[src/rtl/raster_fb_capture.sv]
// raster_fb_capture: captures rasterizer pixel writes into a 1-bit framebuffer
// and drains it one row per valid/ready transfer once the frame completes.
module raster_fb_capture #(
   parameter int WIDTH = 8,
   parameter int HEIGHT = 8,
   parameter bit BLEND_OR = 1'b1
) (
   input  logic                      clk,
   input  logic                      rst,
   input  logic                      frame_start,
   input  logic                      pix_valid,
   input  logic [$clog2(WIDTH)-1:0]  pix_x,
   input  logic [$clog2(HEIGHT)-1:0] pix_y,
   input  logic                      pix_on,
   input  logic                      frame_done,
   output logic                      row_valid,
   input  logic                      row_ready,
   output logic [WIDTH-1:0]          row_data,
   output logic [$clog2(HEIGHT)-1:0] row_idx,
   output logic                      frame_out_done,
   output logic                      busy,
   output logic                      drop_err,
   input  logic                      err_clr
);
   localparam int XW = $clog2(WIDTH);
   localparam int YW = $clog2(HEIGHT);
   typedef enum logic [1:0] {IDLE, CAPTURE, DRAIN} state_t;
   state_t state, next;
   logic [HEIGHT-1:0][WIDTH-1:0] fb;
   logic start_pending, xfer, last, in_range, clr, wr, drop;
   always_comb begin
      xfer = row_valid & row_ready;
      last = xfer && row_idx == YW'(HEIGHT - 1);
      in_range = {1'b0, pix_x} < (XW + 1)'(WIDTH) && {1'b0, pix_y} < (YW + 1)'(HEIGHT);
      // a frame_start seen during drain (pending or on the exit cycle) restarts capture
      clr = (frame_start && state != DRAIN) || (last && (start_pending || frame_start));
      wr = state == CAPTURE && pix_valid && in_range && !frame_start;
      drop = state != CAPTURE ? (pix_valid | frame_done)
                              : ((pix_valid && !in_range) || (frame_start && frame_done));
   end
   always_ff @(posedge clk or posedge rst)
      if (rst) state <= IDLE;
      else state <= next;
   always_comb begin
      next = state;
      case (state)
         IDLE:    next = frame_start ? CAPTURE : IDLE;
         CAPTURE: next = frame_start ? CAPTURE : frame_done ? DRAIN : CAPTURE;
         DRAIN:   next = !last ? DRAIN : (start_pending || frame_start) ? CAPTURE : IDLE;
         default: next = IDLE;
      endcase
   end
   always_comb begin
      row_valid = state == DRAIN;
      busy = state != IDLE;
      row_data = row_valid ? fb[row_idx] : '0;
      frame_out_done = last;
   end
   always_ff @(posedge clk or posedge rst)
      if (rst) begin
         fb <= '0;
         start_pending <= 1'b0;
         row_idx <= '0;
         drop_err <= 1'b0;
      end else begin
         if (clr) fb <= '0;
         else if (wr) fb[pix_y][pix_x] <= BLEND_OR ? (fb[pix_y][pix_x] | pix_on) : pix_on;
         start_pending <= state == DRAIN && !last && (start_pending || frame_start);
         row_idx <= last ? '0 : xfer ? row_idx + YW'(1) : row_idx;
         drop_err <= drop | (drop_err & ~err_clr);
      end
endmodule

[config.mk]
export PLATFORM = ihp-sg13g2
export DESIGN_NAME = raster_fb_capture
export DESIGN_NICKNAME = d
export VERILOG_FILES = /design/src/rtl/raster_fb_capture.sv
export SDC_FILE = /design/constraint.sdc
export NUM_CORES = 1
export LEC_CHECK = 0
export BUFFER_PORTS_ARGS = -buffer_cell sg13g2_buf_2
export CAP_MARGIN = 10
export CORE_MARGIN = 20
export CORE_UTILIZATION = 65
export CTS_BUF_LIST = sg13g2_buf_8
export DETAILED_ROUTE_END_ITERATION = 16
export PLACE_DENSITY = 0.82
export SYNTH_ARGS = -nofsm -noshare
export SYNTH_HDL_FRONTEND = slang
export SYNTH_SLANG_ARGS = --single-unit
[constraint.sdc]
create_clock -name clk -period 2.3 [get_ports clk]
set_input_delay 0.115 -clock clk [delete_from_list [all_inputs] [get_ports clk]]
set_output_delay 0.115 -clock clk [all_outputs]
set_load 0.1 [all_outputs]
==> key figures, run 1 <==
Yosys
  • Area leader, netlist: dfrbpq_1
  • Top-count cell post-synth: dfrbpq_1
  • Synthesized area per cell: 16.9 sq um
  • Synthesized cell area: 9170 sq um
  • Syn_nets: 556
  • Commonest cells in the synthesized netlist: dfrbpq_1, a221oi_1, a21oi_1, nand2_1, nor2_1
  • Largest cells by area after synthesis: dfrbpq_1, a221oi_1, mux4_1
  • Synth warnings: 1
  • Register area share after synthesis: 0.379
  • Synthesized flop and latch total: 71
  • Yosys cell types: 35
  • Post-Syn Instances: 542
  • Share of the synthesized area in the top cell type: 0.379
  • Ys flop type: dfrbpq_1

Hold path
  • Worst hold stages: 2
  • Hold/Removal Path Class: in -> reg

Clock tree
  • CTS tree: built
  • Setup Buffers After CTS: 0
  • Hold buffers post-CTS: 0
  • H-tree depth: 4
  • CTS Sinks: 71
  • Worst-skew pair later-pin latency: 0.23 ns
  • Post-CTS sizing: 0
  • Max clock buf depth: 2
  • CTS buffer count: 17
  • CTS Root Cell: buf_8
  • Clock-pin slew of the registers on the worst-case setup and hold paths: 0.03 ns

Routing
  • Final WL: 19900 microns
  • Drt pass-1 iters: 5
  • Via Count: 4676
  • Via-to-Cell Ratio: 7.81
  • DRT iter0 DRCs: 427
  • DRC: 0
  • Post-DR wirelength/cell: 33.3 microns
  • Post-DRT Antenna Nets: 0

Power and ir drop
  • PD cells: 374 nW/um^2
  • Leakage: 302 nW
  • Final Power: 3.49 mW
  • Peak supply drop: 6.95 mV

Die
  • Tap Cells: 0
  • Die Y-Extent: 159 microns
  • Initial core utilization: 0.682
  • Die area: 25200 sq um
  • Standard-cell row count: 30
  • I/O pin count: 29
  • Die X: 159 microns
  • Core Area: 13400 sq um

Timing
  • Clk_skew: 0.00746 ns
  • RSZ-0062 raised after global routing: false
  • Final setup violation count: 0
  • TNS Setup: 0 ns
  • Final number of hold-violating endpoints: 0
  • Max Slew Vio Count: 0
  • Max-fanout violation count: 1
  • Min cycle time layout: 1.68 ns
  • Final worst slack: 0.624 ns
  • Fin crit share: 0.729
  • Hold slack: 0.0563 ns
  • Fmax: 597 MHz
  • Rel. slew slack: 0.780
  • Worst-margin pin slew: 0.551 ns

Finish
  • Fin util: 0.694
  • Nets@finish: 606
  • Share of post-route cells with drive strength above 1: 0.104
  • Area Growth Syn to Fin: 1.68%
  • Antenna cell count: 0
  • Finished Cell Area: 9320 sq um
  • Post-Layout Cell Count: 599

Global route
  • First-pass GRT wire length: 31200 microns
  • Grt total ovfl: 0
  • Largest net degree at the start of global routing: 17
  • Vias in the first global route: 4571
  • Gr usage total: 0.107
  • Initial antenna violation count: 0

Worst setup path
  • Crit path max-delay cell type: buf_1
  • Worst-path cell chain: buf_2 > buf_1 > buf_1 > mux2_1 > mux4_1 > and2_1 > buf_1 > buf_1 > nor4_1 > a221oi_1
  • WP depth: 10
  • Worst path max stage delay: 0.24 ns
  • Worst setup EP type: register
  • Path depth of the worst reg2reg path: 6
  • CP arrival: 1.77 ns
  • Critical path fanouts, max: 8
  • Critical Path Source Type: primary input
  • Delay-heaviest family, CP: buffers and inverters
  • WP buf/inv: 5
  • CP dominant cell by count: buf_1
  • Critical path class: in -> reg
  • Req. time, crit path: 2.39 ns

Outcome
  • Violated checks: max-fanout violations
  • Outcome: complete, but fails checks

Place
  • GP Congestion: 0.487
  • DP Worst Slack: 0.444 ns
  • # placed instances: 573
  • IO Port Bufs: 28
  • DP HPWL: 14800 microns
  • Area post-placement: 8870 sq um

Flow run
  • Max_cap viols: 0
## area by class of cell
cell class              count  area, sq um
multi-input cells         374         4460
fillers                   632         4120
flip-flops and latches     71         3480
repair buffers             95          749
clock buffers              17          401
inverters                  33          185
clock inverters             9         49.0
## flip-flops by register name (all words and copies together), names as in the netlist
signal,flops
drop_err,1
fb,64
row_idx,3
start_pending,1
state,2
## cell usage in the layout (no fill, tap or decap), drive strengths merged, types with 7 or more instances in the layout
master,instances
mux2,20
nor4,21
a22oi,8
a221oi,62
and2,9
buf,112
nor2,38
nand2b,25
dfrbpq,71
inv,42
a21oi,52
nor2b,12
or2,7
nor3,21
nand2,49
mux4,19
o21ai,15
## report_power, final
group	internal [mW]	switching, mW
clock network	0.549	0.361
logic	0.409	0.412
registers	1.72	0.0356
total	2.68	0.808
## cells by family (layout without fill, tap and decap cells)
group / count (synthesis) / in the layout / share of synthesized area
buffers and inverters: 97 / 154 / 0.134
DFF: 71 / 71 / 0.379
AOI/OAI and AO/OA: 138 / 138 / 0.175
muxes: 39 / 39 / 0.119
xor gates and xnor gates: 3 / 3 / 0.00475
and+or+nand+nor: 194 / 194 / 0.188
## worst paths after layout
check,slack [ns],start,end
setup / recovery,0.62,pix_y[0],fb[26]$_DFFE_PP0P_
hold / removal,0.06,frame_done,state[0]$_DFF_PP0_
setup reg to reg,0.68,state[0]$_DFF_PP0_,fb[41]$_DFFE_PP0P_
hold reg to reg,0.30,drop_err$_DFF_PP0_,drop_err$_DFF_PP0_
max in group asynchronous,1.35,rst,fb[57]$_DFFE_PP0P_
min in group asynchronous,0.36,rst,fb[26]$_DFFE_PP0P_
## metal layers
| metal | track usage | vias up | wire [microns] |
|---|---|---|---|
| Metal3 | 0.160 | 294 | 8390 |
| Metal1 | - | 2178 | - |
| Metal5 | 0.00304 | - | 191 |
| Metal2 | 0.273 | 2185 | 9680 |
| Metal4 | 0.00411 | 19 | 1660 |
Note: power is estimated with default switching activity, not from simulation.
==> run 2, diff against run 1 <==
CORE_UTILIZATION = 57   (was 65)
PLACE_DENSITY = 0.76   (was 0.82)
clock period = 1.35 ns   (was 2.3 ns; I/O delays follow)
==> run 2 against run 1 <==
Compared with the run above:
- cell count is 11% higher
- sequential power is 69% higher
- global-route usage is 0.21 points lower
- critical path depth is 3 lower
- first-iteration DRC count is 9.1% lower
- setup slack worse by 0.60 ns
- core utilization is 0.77 points lower
- the flow still finishes with violations (max-fanout violations)
- combinational power is 100% higher
==> key figures, run 2 (same netlist as run 1, synthesis figures left out) <==
Hold path
  • Hold/Removal Path Class: in -> reg (unchanged)
  • Hold wc startpoint: err_clr (was frame_done)
  • Worst hold stages: 3 (was 2)
  • Hold Path Sink: drop_err$_DFF_PP0_ (was state[0]$_DFF_PP0_)

Routing
  • Via Count: 5010 (was 4676)
  • WL Metal4: 2130 microns (was 1660 microns)
  • Metal3 routed wirelength: 9680 microns (was 8390 microns)
  • Via-to-Cell Ratio: 7.52 (was 7.81)
  • Post-DR wirelength/cell: 32.5 microns (was 33.3 microns)
  • Post-DRT Antenna Nets: 0 (unchanged)
  • DRT iter0 DRCs: 388 (was 427)
  • DRT Metal2 WL: 9740 microns (was 9680 microns)
  • Final WL: 21700 microns (was 19900 microns)
  • DRC: 0 (unchanged)
  • Drt pass-1 iters: 5 (unchanged)

Die
  • Die X: 167 microns (was 159 microns)
  • Die area: 27800 sq um (was 25200 sq um)
  • Tap Cells: 0 (unchanged)
  • Core Area: 15300 sq um (was 13400 sq um)
  • Standard-cell row count: 32 (was 30)
  • Die Y-Extent: 167 microns (was 159 microns)
  • I/O pin count: 29 (unchanged)
  • Initial core utilization: 0.601 (was 0.682)

Timing
  • Min cycle time layout: 1.33 ns
  • Final setup violation count: 0 (unchanged)
  • Final number of hold-violating endpoints: 0 (unchanged)
  • Fin crit share: 0.986
  • TNS Setup: 0 ns (unchanged)
  • Clk_skew: 0.00352 ns (was 0.00746 ns)
  • Hold slack: 0.0399 ns (was 0.0563 ns)
  • Fmax: 752 MHz
  • Worst-margin pin slew: 0.381 ns (was 0.551 ns)
  • Final worst slack: 0.0195 ns (was 0.624 ns)
  • Rel. slew slack: 0.848 (was 0.780)
  • Max Slew Vio Count: 0 (unchanged)
  • Max-fanout violation count: 1 (unchanged)

Finish
  • Fillers: 711 (was 632)
  • Finished Cell Area: 10500 sq um (was 9320 sq um)
  • Antenna cell count: 0 (unchanged)
  • Most frequent cells in the layout: buf_1, dfrbpq_1, a221oi_1 (was dfrbpq_1, a221oi_1, buf_1)
  • FF/Latch Area: 3490 sq um (was 3480 sq um)
  • Nets@finish: 673 (was 606)
  • Top flop regs: fb (64), row_idx (3), state (2) (unchanged)
  • Largest register FFs: 64 (unchanged)
  • Fin util: 0.686 (was 0.694)
  • Top reg by flops: fb (unchanged)
  • Commonest non-fill, non-tap cell in the layout: buf_1 (was dfrbpq_1)
  • Area Growth Syn to Fin: 14.2% (was 1.68%)
  • Post-Layout Cell Count: 666 (was 599)
  • Share of post-route cells with drive strength above 1: 0.206 (was 0.104)
  • Multi-input logic area: 4580 sq um (was 4460 sq um)

Clock tree
  • CTS Sinks: 71 (unchanged)
  • Worst-skew pair later-pin latency: 0.23 ns (about the same)
  • H-tree depth: 4 (unchanged)
  • CTS Root Cell: buf_8 (unchanged)
  • CTS buffer count: 17 (unchanged)
  • CTS tree: built (unchanged)
  • Max clock buf depth: 2 (unchanged)
  • Clock-pin slew of the registers on the worst-case setup and hold paths: 0.03 ns (about the same)

Worst setup path
  • Critical path fanouts, max: 6 (was 8)
  • Worst R2R Setup Slack: 0.02 ns (was 0.68 ns)
  • Path depth of the worst reg2reg path: 7 (was 6)
  • Reg-to-Reg Start: state[1]$_DFF_PP0_ (was state[0]$_DFF_PP0_)
  • Worst setup EP type: register (unchanged)
  • Crit path from: state[1]$_DFF_PP0_ (was pix_y[0])
  • Req. time, crit path: 1.44 ns (was 2.39 ns)
  • Reg2reg end: fb[38]$_DFFE_PP0P_ (was fb[41]$_DFFE_PP0P_)
  • CP arrival: 1.42 ns (was 1.77 ns)
  • Critical path class: reg -> reg (was in -> reg)
  • Critical Path Source Type: register (was primary input)

Place
  • DP HPWL: 16200 microns (was 14800 microns)
  • IO Port Bufs: 28 (unchanged)
  • DP Worst Slack: -0.226 ns (was 0.444 ns)
  • Area post-placement: 9640 sq um (was 8870 sq um)
  • # placed instances: 627 (was 573)
  • GP Congestion: 0.524 (was 0.487)

Global route
  • Grt total ovfl: 0 (unchanged)
  • Initial antenna violation count: 0 (unchanged)
  • Largest net degree at the start of global routing: 17 (unchanged)
  • Vias in the first global route: 4798 (was 4571)
  • Gr usage total: 0.104 (was 0.107)
  • First-pass GRT wire length: 33200 microns (was 31200 microns)

Power and ir drop
  • PD cells: 589 nW/um^2 (was 374 nW/um^2)
  • Leakage: 369 nW (was 302 nW)
  • Final Power: 6.16 mW (was 3.49 mW)
  • Peak supply drop: 14.9 mV (was 6.95 mV)

Flow run
  • Max_cap viols: 0 (unchanged)

Outcome
  • Outcome: complete, but fails checks (unchanged)
  • Violated checks: max-fanout violations (unchanged)
run 2: cell count changes in the layout (fill, tap and decap cells not counted), sizes merged:
cell and change:
buf +66, dlygate4sd3 +1
run 2: final cells by class:
type / instances / share of cell area
multi-input combinational: 374 / 0.438
clock inverter: 9 / 0.00468
clock buffer: 17 / 0.0383
timing repair buffer: 162 / 0.168
sequential: 71 / 0.334
inverter: 33 / 0.0178
run 2: power breakdown:
part,internal [mW],total [mW],switching [mW]
clock network,0.935,1.53,0.593
registers,2.94,2.97,0.0336
logic,0.854,1.66,0.808
run 2: routing by layer:
layer | GRT usage | part of all wire
Metal5 | 0 | 0.0051
Metal4 | 0.00500 | 0.098
Metal3 | 0.166 | 0.45
Metal2 | 0.257 | 0.45
run 2: worst max path at each step:
stage	end	slack [ns]
finish	fb[38]$_DFFE_PP0P_	0.02
global placement	fb[4]$_DFFE_PP0P_	-0.05
global route	fb[20]$_DFFE_PP0P_	-0.03
detailed placement	fb[4]$_DFFE_PP0P_	-0.23
floorplan	fb[26]$_DFFE_PP0P_	-0.30
CTS	row_data[0]	-0.01
run 2: repair_timing:
action / CTS / global route
hold endpoints to repair: 1 / 0
endpoints found under the setup margin: 45 / 65
hold buffers: 1 / 0
setup buffers: 6 / 7
gates resized for setup: 14 / 47
pin swaps: 3 / 6
run 2: worst max-delay path, cell delays in order, from the launching register on:
cell and delay (ns):
dfrbpq_2 0.20, nand2b_1 0.12, or4_2 0.30, buf_2 0.12, or2_1 0.15, buf_2 0.13, nor2_1 0.08, a221oi_1 0.10
